[src/rtl/pixel_layer_sequencer.sv]
`default_nettype none
// ============================================================================
// Module      : pixel_layer_sequencer
// Description : Scans every layer register set for every pixel of a frame and
//               hands visible layers to the address calculation stage.
// Revision    : 1.0 - initial release
// ============================================================================
module pixel_layer_sequencer #(
    parameter int HOR_PIX    = 'd480,
    parameter int VER_PIX    = 'd272,
    parameter int NUM_LAYERS = 'd16,
    localparam int X_DEPTH   = $clog2(HOR_PIX),
    localparam int Y_DEPTH   = $clog2(VER_PIX),
    localparam int L_DEPTH   = $clog2(NUM_LAYERS)
) (
    input  logic               clk,
    input  logic               rst,
    input  logic               frameStart,
    output logic [L_DEPTH-1:0] layerRegAddr,
    input  logic [127:0]       layerRegData,
    output logic [127:0]       layerRegisters,
    output logic [X_DEPTH:0]   xPixel,
    output logic [Y_DEPTH:0]   yPixel,
    output logic [L_DEPTH-1:0] layerIndex,
    output logic               newCalculation,
    input  logic               calcRdy,
    input  logic               stall,
    output logic               resultValid,
    output logic               busy,
    output logic               frameDone
);

    localparam logic [X_DEPTH:0]   C_X_MAX = (X_DEPTH+1)'(HOR_PIX - 1);
    localparam logic [Y_DEPTH:0]   C_Y_MAX = (Y_DEPTH+1)'(VER_PIX - 1);
    localparam logic [L_DEPTH-1:0] C_L_MAX = L_DEPTH'(NUM_LAYERS - 1);

    typedef enum logic [2:0] {
        S_IDLE    = 3'd0,
        S_FETCH   = 3'd1,
        S_ISSUE   = 3'd2,
        S_WAIT    = 3'd3,
        S_ADVANCE = 3'd4
    } state_t;

    state_t               r_state;
    state_t               w_next_state;
    logic [X_DEPTH:0]     r_x;
    logic [Y_DEPTH:0]     r_y;
    logic [L_DEPTH-1:0]   r_layer;
    logic [127:0]         r_layer_regs;
    logic                 r_frame_done;

    logic                 w_visible;
    logic                 w_last_layer;
    logic                 w_last_x;
    logic                 w_last_y;
    logic                 w_frame_end;
    logic                 w_new_calc;
    logic                 w_result_valid;

    // A layer is visible only when both its enable and its on-screen bit are set.
    assign w_visible    = layerRegData[0] & layerRegData[2];
    assign w_last_layer = (r_layer == C_L_MAX);
    assign w_last_x     = (r_x == C_X_MAX);
    assign w_last_y     = (r_y == C_Y_MAX);
    assign w_frame_end  = (r_state == S_ADVANCE) && w_last_layer && w_last_x && w_last_y;

    always_comb begin
        w_next_state   = r_state;
        w_new_calc     = 1'b0;
        w_result_valid = 1'b0;
        case (r_state)
            S_IDLE: begin
                if (frameStart) begin
                    w_next_state = S_FETCH;
                end
            end
            S_FETCH: begin
                w_next_state = S_ISSUE;
            end
            S_ISSUE: begin
                if (w_visible) begin
                    w_new_calc   = 1'b1;
                    w_next_state = S_WAIT;
                end else begin
                    w_next_state = S_ADVANCE;
                end
            end
            S_WAIT: begin
                // calcRdy is only looked at here, never in the issue cycle.
                if (calcRdy && !stall) begin
                    w_result_valid = 1'b1;
                    w_next_state   = S_ADVANCE;
                end
            end
            S_ADVANCE: begin
                if (w_last_layer && w_last_x && w_last_y) begin
                    w_next_state = S_IDLE;
                end else begin
                    w_next_state = S_FETCH;
                end
            end
            default: begin
                w_next_state = S_IDLE;
            end
        endcase
    end

    always_ff @(posedge clk or negedge rst) begin
        if (!rst) begin
            r_state <= S_IDLE;
        end else begin
            r_state <= w_next_state;
        end
    end

    always_ff @(posedge clk or negedge rst) begin
        if (!rst) begin
            r_x          <= '0;
            r_y          <= '0;
            r_layer      <= '0;
            r_layer_regs <= '0;
            r_frame_done <= 1'b0;
        end else begin
            r_frame_done <= w_frame_end;
            case (r_state)
                S_IDLE: begin
                    if (frameStart) begin
                        r_x     <= '0;
                        r_y     <= '0;
                        r_layer <= '0;
                    end
                end
                S_ISSUE: begin
                    r_layer_regs <= layerRegData;
                end
                S_ADVANCE: begin
                    // Layer is the fastest counter, then x, then y.
                    if (w_last_layer) begin
                        r_layer <= '0;
                        if (w_last_x) begin
                            r_x <= '0;
                            if (w_last_y) begin
                                r_y <= '0;
                            end else begin
                                r_y <= r_y + (Y_DEPTH+1)'(1);
                            end
                        end else begin
                            r_x <= r_x + (X_DEPTH+1)'(1);
                        end
                    end else begin
                        r_layer <= r_layer + L_DEPTH'(1);
                    end
                end
                default: begin
                end
            endcase
        end
    end

    assign layerRegAddr   = r_layer;
    assign layerIndex     = r_layer;
    assign xPixel         = r_x;
    assign yPixel         = r_y;
    assign layerRegisters = r_layer_regs;
    assign newCalculation = w_new_calc;
    assign resultValid    = w_result_valid;
    assign busy           = (r_state != S_IDLE);
    assign frameDone      = r_frame_done;

endmodule
`default_nettype wire

[config.mk]
export PLATFORM = asap7
export DESIGN_NAME = pixel_layer_sequencer
export DESIGN_NICKNAME = d
export VERILOG_FILES = /design/src/rtl/pixel_layer_sequencer.sv
export SDC_FILE = /design/constraint.sdc
export NUM_CORES = 1
export LEC_CHECK = 0
export BUFFER_PORTS_ARGS = -buffer_cell BUFx4_ASAP7_75t_R
export CAP_MARGIN = 20
export CORE_UTILIZATION = 45
export CORNER = BC
export DETAILED_ROUTE_END_ITERATION = 7
export PLACE_DENSITY_LB_ADDON = 0.15
export SLEW_MARGIN = 25
export SYNTH_ARGS = -nofsm -noshare
export SYNTH_HDL_FRONTEND = slang
export SYNTH_SLANG_ARGS = --single-unit
[constraint.sdc]
# times in ps, capacitances in fF
create_clock -name clk -period 200 [get_ports clk]
set_input_delay 10 -clock clk [delete_from_list [all_inputs] [get_ports clk]]
set_output_delay 10 -clock clk [all_outputs]
set_load 0.5 [all_outputs]
==> metrics.txt, run 1 <==
Clock Sink Count=156; r2r startpoint=r_state[0]; DP HPWL=1861 um; # rows=55; Fmax=4353 MHz; Avg Synthesized Cell Area=0.1427 sq um; Ys Warns=1; Die ar.=291.0 sq um; Yosys reg bits=156; area leader, netlist=DFFASRHQNx1; worst setup margin=-29.74 ps; Worst Path Max Fanout=83; H-tree depth=4; minimum clock period after layout=229.7 ps; drt drc=0; core area=222.9 sq um; failing checks=negative setup slack; GR M3 Demand/Resource=24.76%; number of global-route vias before repair=9168; FILL cells=910; Initial Util=45.77%; global placer's final weighted congestion=0.5497; area growth from synthesis to layout=75.85%; Worst Hold Depth=5; largest net degree at the start of global routing=84; Die Wd=17.06 um; hold_sp=layerRegData[109]; DR iter-0 viols=170; M2 Usage GRT=24.62%; layer with the highest usage=M3; Detail Route Antenna Nets=0; setup violators final=62; critical path arrival=285 ps; Layout Skew=3.924 ps; Worst slew margin=43.29%; startpoint types=flop; share of synthesized flip-flops with an asynchronous set or reset=100.0%; die height=17.06 um; Worst Tran Pin Value=181.5 ps; unrepaired setup endpoints after global routing=true; ant diodes=0; Commonest cells post-synth=INVx1 (160), DFFASRHQNx1 (156), AO21x1 (139), AND2x2 (132), BUFx2 (37); P per Cell Area=36200 nW/um^2; WHS Endpoint=layerRegisters[109]; final WL=3190 um; via/cell ratio=5.894; CTS tree=done; Final TNS setup=-1082 ps; Max Cap Violations=0; Register-to-Register Path Depth=5; root buf cell=BUFx4; Top Ports=293; XOR/XNOR share of the synthesized area=0%; Worst setup EP type=flop; CTS buffer count=17; CTS max path bufs=2; # nets final=1718; ranking of synthesized cells by area=DFFASRHQNx1 (58%), AO21x1 (12%), AND2x2 (11%); share of synthesized cell area in and, or, nand and nor gates=15.60%; slowest stage cell, crit path=DFFASRHQNx1; largest family of logic cells by synthesized area=compound AO/OA/AOI/OAI gates; Clock Latency Late Sink=62 ps; WP data required=255 ps; Compound-Gate Fraction of Synth Area=16.39%; drt pass-1 iters=3; Worst path max stage delay=45 ps; Unique masters post-synth=24; drt wl/cell=1.868 um; R2R Setup Slk=-30 ps; count leader, synth=INVx1; first-pass GRT wire length=4482 um; Syn Std Cell Area=102.0 sq um; Post-Syn Instances=715; worst min-delay path class=input pin to flop; status=complete, but fails checks; Final period util=114.9%; M4 Resource Use GR=5.040%; Max VDD drop=11.22 mV; Finished Core Util=80.50%; R2R Path End=layerRegisters[54]; clock-pin slew on the worst setup and hold paths=13 ps; top_reg_cell synth=DFFASRHQNx1; Cell Chain, Critical Path=BUFx3, INVx1, OR3x2, BUFx24, AO21x1; port bufs=292; critical path class=flop to flop; total grt overflow=0; Via Count=10070; All-Layer GR Usage=12.14%; post-synthesis adder-cell area fraction=0%; Max Slew Vio Count=0; post-synthesis sequential area ratio=57.95%; Crit path max-delay family=buffers and inverters; static leakage=100.5 nW; final hold vios=0; share of cells above drive strength 1=58.07%; Synth top area share=57.95%; Worst Path Buf+Inv=3
==> flip-flops by register name (all words and copies together) (netlist names) <==
register and cells:
yPixel 10, frameDone 1, layerRegisters 128, xPixel 10, r_state 3, layerIndex 4
==> cells by family after synthesis <==
logic type | Yosys count
compound gates | 178
simple gates | 180
flops | 156
buf+inv | 200
other cells | 1
==> final cells by class <==
cell class | count | area [sq um] | area share, %
well taps | 110 | 3.208 | 1.787
clock buffers | 20 | 3.907 | 2.177
inverters | 160 | 7.013 | 3.908
clock inverters | 12 | 1.852 | 1.032
flip-flops and latches | 156 | 59.14 | 32.95
tie cells | 156 | 6.823 | 3.802
repair buffers | 736 | 64.66 | 36.03
multi-input cells | 358 | 32.85 | 18.31
==> power by group <==
group	leakage (nW)	total, mW	internal (mW)	switching (mW)
logic	78.3	3.41	2.05	1.35
registers	17.5	1.98	1.82	0.159
clock network	4.68	1.11	0.590	0.522
total	100	6.50	4.46	2.03
==> how the worst max path moves through the flow <==
stage / from / end / depth (start not counted)
final: r_state[0] / layerRegisters[54] / 5
after global routing: r_state[1] / newCalculation / 6
after CTS: xPixel[1] / yPixel[1] / 6
after detailed placement: xPixel[1] / yPixel[9] / 6
after global placement: xPixel[1] / yPixel[9] / 6
after floorplan: xPixel[2] / yPixel[7] / 7
==> worst min-delay path: stages <==
cell	delay [ps]
BUFx2	11
BUFx4	17
BUFx2	12
AND2x2	13
AO21x1	13
==> layout by cell type, fill, tap and decap left out, types with 5 or more instances in the layout <==
master / Yosys / final
INVx5: 0 / 5
TIEHIx1: 1 / 156
BUFx6f: 1 / 13
OAI21x1: 18 / 18
AND2x2: 132 / 131
AND3x1: 11 / 10
AO21x1: 139 / 139
OR3x1: 13 / 12
DFFASRHQNx1: 156 / 156
BUFx3: 0 / 45
OA211x2: 11 / 11
OR2x2: 9 / 9
BUFx2: 37 / 381
BUFx10: 0 / 16
BUFx4: 0 / 292
INVx1: 160 / 159
==> stage by stage <==
| step | power, mW | instance area [sq um] | setup slack [ps] | hold WS, ps | cells |
|---|---|---|---|---|---|
| 6_report | 6.497 | 179.5 | -29.74 | 3.768 | 1708 |
| 5_1_grt | 6.671 | 179.5 | -14.50 | 0.08203 | 1708 |
| 4_1_cts | 6.288 | 170.2 | -7.168 | -24.11 | 1589 |
| 3_5_place_dp | 4.892 | 144.4 | -3.668 | 26.57 | 1287 |
| 3_3_place_gp | 4.872 | 144.4 | -2.767 | 26.28 | 1287 |
| 2_1_floorplan | 3.636 | 108.8 | -23.03 | -6.904 | 870 |
==> timing repair <==
| item | in CTS | in global routing |
|---|---|---|
| hold buffers | 266 | 112 |
| resized for setup | 9 | 11 |
| setup buffers | 3 | 5 |
| setup endpoints to repair | 12 | 92 |
| cloned | 1 | 2 |
| hold endpoints to repair | 179 | 45 |
| pin swaps | 2 | 8 |
==> metal layers <==
layer  wire length [um]  part of all wire [%]  vias to the layer above
M5                  196                   6.1                        0
M3                 1662                    52                      748
M4                  367                    12                      197
M2                  964                    30                     5345
M6                    0                     0                        0
M1                    -                     -                     3777
M7                    0                     0                        -
Note: power is estimated with default switching activity, not from simulation.
==> run 2: changes to the inputs <==
- CORE_UTILIZATION: 45 -> 46
==> metrics.txt, run 2 (synthesis gave the netlist of run 1 again) <==
All-Layer GR Usage=12.55% (was 12.14%); Detail Route Antenna Nets=0 (unchanged); hold_sp=layerRegData[119] (was layerRegData[109]); worst min-delay path class=input pin to flop (unchanged); largest net degree at the start of global routing=45 (was 84); CTS buffer count=17 (unchanged); final WL=3151 um (was 3190 um); most frequent cells in the layout=BUFx2 (347), BUFx4 (291), INVx1 (159), DFFASRHQNx1 (156), TIEHIx1 (156) (was BUFx2 (381), BUFx4 (292), INVx1 (159), DFFASRHQNx1 (156), TIEHIx1 (156)); Initial Util=47.13% (was 45.77%); WP data required=256 ps (was 255 ps); Fmax=4776 MHz (was 4353 MHz); total grt overflow=0 (unchanged); commonest non-fill, non-tap cell in the layout=BUFx2 (unchanged); critical path class=flop to flop (unchanged); Max VDD drop=11.49 mV (was 11.22 mV); Crit path max-delay family=compound AO/OA/AOI/OAI gates (was buffers and inverters); CTS tree=done (unchanged); Via Count=9996 (was 10070); FILL cells=916 (was 910); DP HPWL=1884 um (was 1861 um); Crit. Startpoint=xPixel[1] (was r_state[0]); share of cells above drive strength 1=57.08% (was 58.07%); Worst path max stage delay=44 ps (was 45 ps); R2R Path End=yPixel[4] (was layerRegisters[54]); failing checks=negative setup slack (unchanged); final hold vios=0 (unchanged); Die Wd=16.89 um (was 17.06 um); minimum clock period after layout=209.4 ps (was 229.7 ps); critical path arrival=265 ps (was 285 ps); unrepaired setup endpoints after global routing=true (unchanged); Worst Hold Depth=5 (unchanged); core area=216.5 sq um (was 222.9 sq um); DR iter-0 viols=198 (was 170); die height=16.89 um (was 17.06 um); first-pass GRT wire length=4575 um (was 4482 um); Worst setup EP type=flop (unchanged); Final period util=104.7% (was 114.9%); Cell Chain, Critical Path=OR5x1, OR5x1, AO32x1, BUFx6f, AO21x1, OA211x2 (was BUFx3, INVx1, OR3x2, BUFx24, AO21x1); Finished Core Util=80.94% (was 80.50%); Worst Tran Pin Value=100.5 ps (was 181.5 ps); sw power=1.964 mW (was 2.032 mW); CTS max path bufs=2 (unchanged); via/cell ratio=5.989 (was 5.894); setup violators final=11 (was 62); number of global-route vias before repair=9323 (was 9168); WHS Endpoint=layerRegisters[119] (was layerRegisters[109]); pre-CTS setup slack=-4.931 ps (was -3.668 ps); Max Cap Violations=0 (unchanged); static leakage=96.68 nW (was 100.5 nW); global placer's final weighted congestion=0.5658 (was 0.5497); root buf cell=BUFx4 (unchanged); area growth from synthesis to layout=71.74% (was 75.85%); Die ar.=285.4 sq um (was 291.0 sq um); # rows=54 (was 55); port bufs=292 (unchanged); Worst Path Max Fanout=6 (was 83); Clock Latency Late Sink=63 ps (was 62 ps); max FFs per register=128 (unchanged); Clock Sink Count=156 (unchanged); drt wl/cell=1.888 um (was 1.868 um); Combinational Power Share=52.1% (was 52.4%); Worst Path Buf+Inv=1 (was 3); H-tree depth=4 (unchanged); drt drc=0 (unchanged); clock-pin slew on the worst setup and hold paths=14 ps (was 13 ps); Pint=4.294 mW (was 4.465 mW); Layout Skew=4.062 ps (was 3.924 ps); Sw Share=31.38% (was 31.27%); Worst slew margin=68.59% (was 43.29%); R2R Setup Slk=-9 ps (was -30 ps); r2r startpoint=xPixel[1] (was r_state[0]); Top Ports=293 (unchanged); worst setup margin=-9.398 ps (was -29.74 ps); Flop pwr share=31.6% (was 30.5%); # nets final=1683 (was 1718); slowest stage cell, crit path=DFFASRHQNx1 (unchanged); status=complete, but fails checks (unchanged); Register-to-Register Path Depth=6 (was 5); CP Depth=6 (was 5); drt pass-1 iters=4 (was 3); clock share of power=16.3% (was 17.1%); P per Cell Area=35710 nW/um^2 (was 36200 nW/um^2); ant diodes=0 (unchanged); Max Slew Vio Count=0 (unchanged); startpoint types=flop (unchanged); Worst path most repeated cell=OR5x1
==> run 2: cell count changes in the layout (fill, tap and decap cells not counted), sizes merged <==
cell and delta:
CKINVDC -3, INV +3, BUF -37
==> run 2: timing repair <==
action	in CTS	in global routing
cloned	3	0
pin swaps	6	1
endpoints found under the hold margin	271	52
gates resized for setup	8	10
setup buffers	6	2
hold buffers	266	80
endpoints found under the setup margin	11	41
==> run 2: worst max path at each step <==
stage | end | slack, ps
floorplan | yPixel[7] | -23
global placement | yPixel[4] | -4
detailed placement | yPixel[4] | -5
CTS | yPixel[4] | -10
global route | newCalculation | -15
finish | yPixel[4] | -9
==> run 2: power groups by stage <==
stage | registers, mW | clock network (mW) | logic, mW
5_1_grt | 2.00 | 1.06 | 3.39
2_1_floorplan | 1.99 | 0 | 1.65
6_report | 1.98 | 1.02 | 3.26
4_1_cts | 1.97 | 1.02 | 3.12
3_3_place_gp | 1.99 | 0 | 2.84
3_5_place_dp | 2.00 | 0 | 2.85
==> run 2: layout make-up <==
class	count	area [sq um]	share of cell area, %
tap	108	3.149	1.797
clock inverter	12	1.064	0.6073
multi-input combinational	358	32.91	18.78
clock buffer	18	3.543	2.022
sequential	156	59.14	33.74
tie	156	6.823	3.894
timing repair buffer	701	61.60	35.15
inverter	160	7.028	4.010
==> run 2: worst min-delay path, stage by stage <==
cell and delay (ps):
BUFx2 11, BUFx4 17, BUFx2 13, AND2x2 13, AO21x1 12
==> run 2: per-layer routing <==
| layer | vias to the layer above | wire length (um) | global-route usage (%) |
|---|---|---|---|
| M7 | - | 0 | 0 |
| M6 | 0 | 0 | 0 |
| M5 | 0 | 173 | 4.558 |
| M4 | 197 | 393 | 4.788 |
| M3 | 824 | 1652 | 26.75 |
| M2 | 5270 | 931 | 25.37 |
| M1 | 3705 | - | - |
==> run 2: per-stage QoR <==
stage,power [mW],setup TNS [ps],std cells,cell area (sq um),hold slack (ps)
after floorplan,3.636,-208.6,870,108.8,-6.904
after global placement,4.829,-9.753,1282,143.7,22.00
after detailed placement,4.842,-11.93,1282,143.7,22.23
after CTS,6.116,-57.20,1587,168.8,-22.71
after global routing,6.447,-165.6,1669,175.3,-0.7343
final,6.258,-73.56,1669,175.3,2.237
==> run 3: changes to the inputs <==
- ABC_AREA: not set -> 1
- CORE_UTILIZATION: 46 -> 47
- SETUP_SLACK_MARGIN: not set -> 10.0
==> metrics.txt, run 3 <==
via/cell ratio=6.190 (was 5.989); failing checks=negative setup slack (unchanged); unrepaired setup endpoints after global routing=true (unchanged); critical path class=flop to output port (was flop to flop); Flop pwr share=29.6% (was 31.6%); area growth from synthesis to layout=74.90% (was 71.74%); Commonest cells post-synth=INVx1 (166), DFFASRHQNx1 (156), AND3x1 (135), AO21x1 (131), BUFx2 (46) (was INVx1 (160), DFFASRHQNx1 (156), AO21x1 (139), AND2x2 (132), BUFx2 (37)); most frequent cells in the layout=BUFx2 (394), BUFx4 (293), INVx1 (162), DFFASRHQNx1 (156), TIEHIx1 (156) (was BUFx2 (347), BUFx4 (291), INVx1 (159), DFFASRHQNx1 (156), TIEHIx1 (156)); share of cells above drive strength 1=49.94% (was 57.08%); Fmax=4976 MHz (was 4776 MHz); Synth top area share=55.60% (was 57.95%); Worst Tran Pin Value=146.6 ps (was 100.5 ps); FILL cells=889 (was 916); CTS tree=done (unchanged); critical path arrival=191 ps (was 265 ps); final hold vios=0 (unchanged); Top Ports=293 (unchanged); Ys Warns=1 (unchanged); Detail Route Antenna Nets=0 (unchanged); drt drc=0 (unchanged); Final period util=100.5% (was 104.7%); minimum clock period after layout=201.0 ps (was 209.4 ps); CTS buffer count=17 (unchanged); detailed-routed wire length on M3=1837 um (was 1652 um); clock-pin slew on the worst setup and hold paths=16 ps (was 14 ps); post-synthesis sequential area ratio=55.60% (was 57.95%); global placer's final weighted congestion=0.5623 (was 0.5658); DR WL M4=488 um (was 393 um); die height=17.04 um (was 16.89 um); Clock Sink Count=156 (unchanged); hold_sp=layerRegData[9] (was layerRegData[119]); setup violators final=1 (was 11); DP HPWL=1949 um (was 1884 um); Worst setup EP type=output port (was flop); total grt overflow=0 (unchanged); worst setup margin=-0.9775 ps (was -9.398 ps); Pint=4.272 mW (was 4.294 mW); worst min-delay path class=input pin to flop (unchanged); CTS max path bufs=2 (unchanged); first-pass GRT wire length=4760 um (was 4575 um); startpoint types=flop (unchanged); sw power=2.275 mW (was 1.964 mW); largest net degree at the start of global routing=84 (was 45); pre-CTS setup slack=8.767 ps (was -4.931 ps); port bufs=292 (unchanged); Syn Std Cell Area=106.4 sq um (was 102.0 sq um); Register-to-Register Path Depth=8 (was 6); area leader, netlist=DFFASRHQNx1 (unchanged); r2r startpoint=r_state[0] (was xPixel[1]); Layout Skew=5.252 ps (was 4.062 ps); Yosys reg bits=156 (unchanged); slowest stage cell, crit path=DFFASRHQNx1 (unchanged); P per Cell Area=35200 nW/um^2 (was 35710 nW/um^2); # rows=55 (was 54); Post-Syn Instances=758 (was 715); Worst Hold Depth=5 (unchanged); max FFs per register=128 (unchanged); top_reg_cell synth=DFFASRHQNx1 (unchanged); Via Count=10870 (was 9996); Final TNS setup=-0.9775 ps (was -73.56 ps); core area=222.9 sq um (was 216.5 sq um); # nets final=1766 (was 1683); Max Cap Violations=0 (unchanged); Clock Latency Late Sink=64 ps (was 63 ps); Die ar.=290.5 sq um (was 285.4 sq um); Max VDD drop=15.75 mV (was 11.49 mV); ranking of synthesized cells by area=DFFASRHQNx1 (56%), AND3x1 (11%), AO21x1 (11%) (was DFFASRHQNx1 (58%), AO21x1 (12%), AND2x2 (11%)); commonest non-fill, non-tap cell in the layout=BUFx2 (unchanged); Cell Chain, Critical Path=INVx1, BUFx3, NOR2x2, BUFx12f, AND4x1, BUFx4f (was OR5x1, OR5x1, AO32x1, BUFx6f, AO21x1, OA211x2); Die Wd=17.04 um (was 16.89 um); Unique masters post-synth=26 (was 24); Combinational Power Share=53.1% (was 52.1%); register area=59.14 sq um (unchanged); multi-input logic area=37.12 sq um (was 32.91 sq um); Worst path max stage delay=43 ps (was 44 ps); Initial Util=47.71% (was 47.13%); Max Slew Vio Count=0 (unchanged); Worst Path Max Fanout=2 (was 6); Crit. Startpoint=r_state[2] (was xPixel[1]); share of synthesized flip-flops with an asynchronous set or reset=100.0% (unchanged); WP data required=190 ps (was 256 ps); root buf cell=BUFx4 (unchanged); number of global-route vias before repair=9576 (was 9323); drt pass-1 iters=4 (unchanged); All-Layer GR Usage=12.94% (was 12.55%); H-tree depth=4 (unchanged); Sw Share=34.75% (was 31.38%); static leakage=98.09 nW (was 96.68 nW); Avg Synthesized Cell Area=0.1403 sq um (was 0.1427 sq um); ant diodes=0 (unchanged); final WL=3516 um (was 3151 um); clock share of power=17.3% (was 16.3%); DR iter-0 viols=207 (was 198); WL M2=994 um (was 931 um); status=complete, but fails checks (unchanged); Worst slew margin=54.17% (was 68.59%); drt wl/cell=2.002 um (was 1.888 um); count leader, synth=INVx1 (unchanged)
==> run 3: worst max-delay path, delay by kind of cell, from the launching register on <==
family | cells | cell delay [ps]
buffers and inverters | 4 | 53
AND/OR/NAND/NOR | 2 | 31
flip-flops | 1 | 43
==> run 3: path summary, 6_finish.rpt <==
check,slack [ps],endpoint
hold reg to reg,42,yPixel[3]
setup reg to reg,8,xPixel[6]
min in group asynchronous,8,layerRegisters[102]
hold / removal,0.9,layerRegisters[9]
max in group asynchronous,132,layerRegisters[100]
setup / recovery,-1,resultValid
==> run 3: per-layer routing <==
layer	global-route usage [%]	share of wire, %
M7	0	0
M6	0	0
M5	4.484	5.6
M4	4.725	14
M3	26.34	52
M2	28.20	28
==> run 3: cells by family after synthesis <==
kind of cell	Yosys count	share of synthesized area, %
buffers and inverters	213	10.12
AND/OR/NAND/NOR	219	18.96
flip-flops	156	55.60
XOR/XNOR	6	0.9047
other	1	0.04112
AO/OA/AOI/OAI	163	14.38
==> run 3: what timing repair did <==
item	in CTS	in global routing
setup endpoints to repair	66	148
hold buffers	272	121
pin swaps	16	24
setup buffers	18	9
gates cloned	4	1
resized for setup	17	27
endpoints found under the hold margin	174	121
==> run 3: power by group through the flow <==
stage	Combinational (mW)	Clock [mW]	Sequential, mW
4_1_cts	3.25	1.13	1.93
3_5_place_dp	2.94	0	1.96
5_1_grt	3.60	1.17	1.96
2_1_floorplan	1.76	0	1.95
6_report	3.48	1.13	1.94
3_3_place_gp	2.92	0	1.95
==> run 3: stage by stage <==
step	hold slack, ps	power [mW]	std cells	util [%]	instance area (sq um)
after floorplan	-6.904	3.702	913	-	113.2
after global placement	24.58	4.871	1300	65.49	146.0
after detailed placement	24.45	4.893	1300	65.49	146.0
after CTS	-4.798	6.313	1626	78.55	175.1
after global routing	0.9689	6.725	1756	83.45	186.0
final	0.8993	6.547	1756	83.45	186.0
==> run 3: cell type report <==
cell class | instances | share of cell area [%]
clock buffers | 19 | 2.030
clock inverters | 13 | 1.568
inverters | 166 | 3.934
multi-input cells | 388 | 19.95
flip-flops and latches | 156 | 31.79
well taps | 110 | 1.724
tie cells | 156 | 3.668
repair buffers | 748 | 35.33
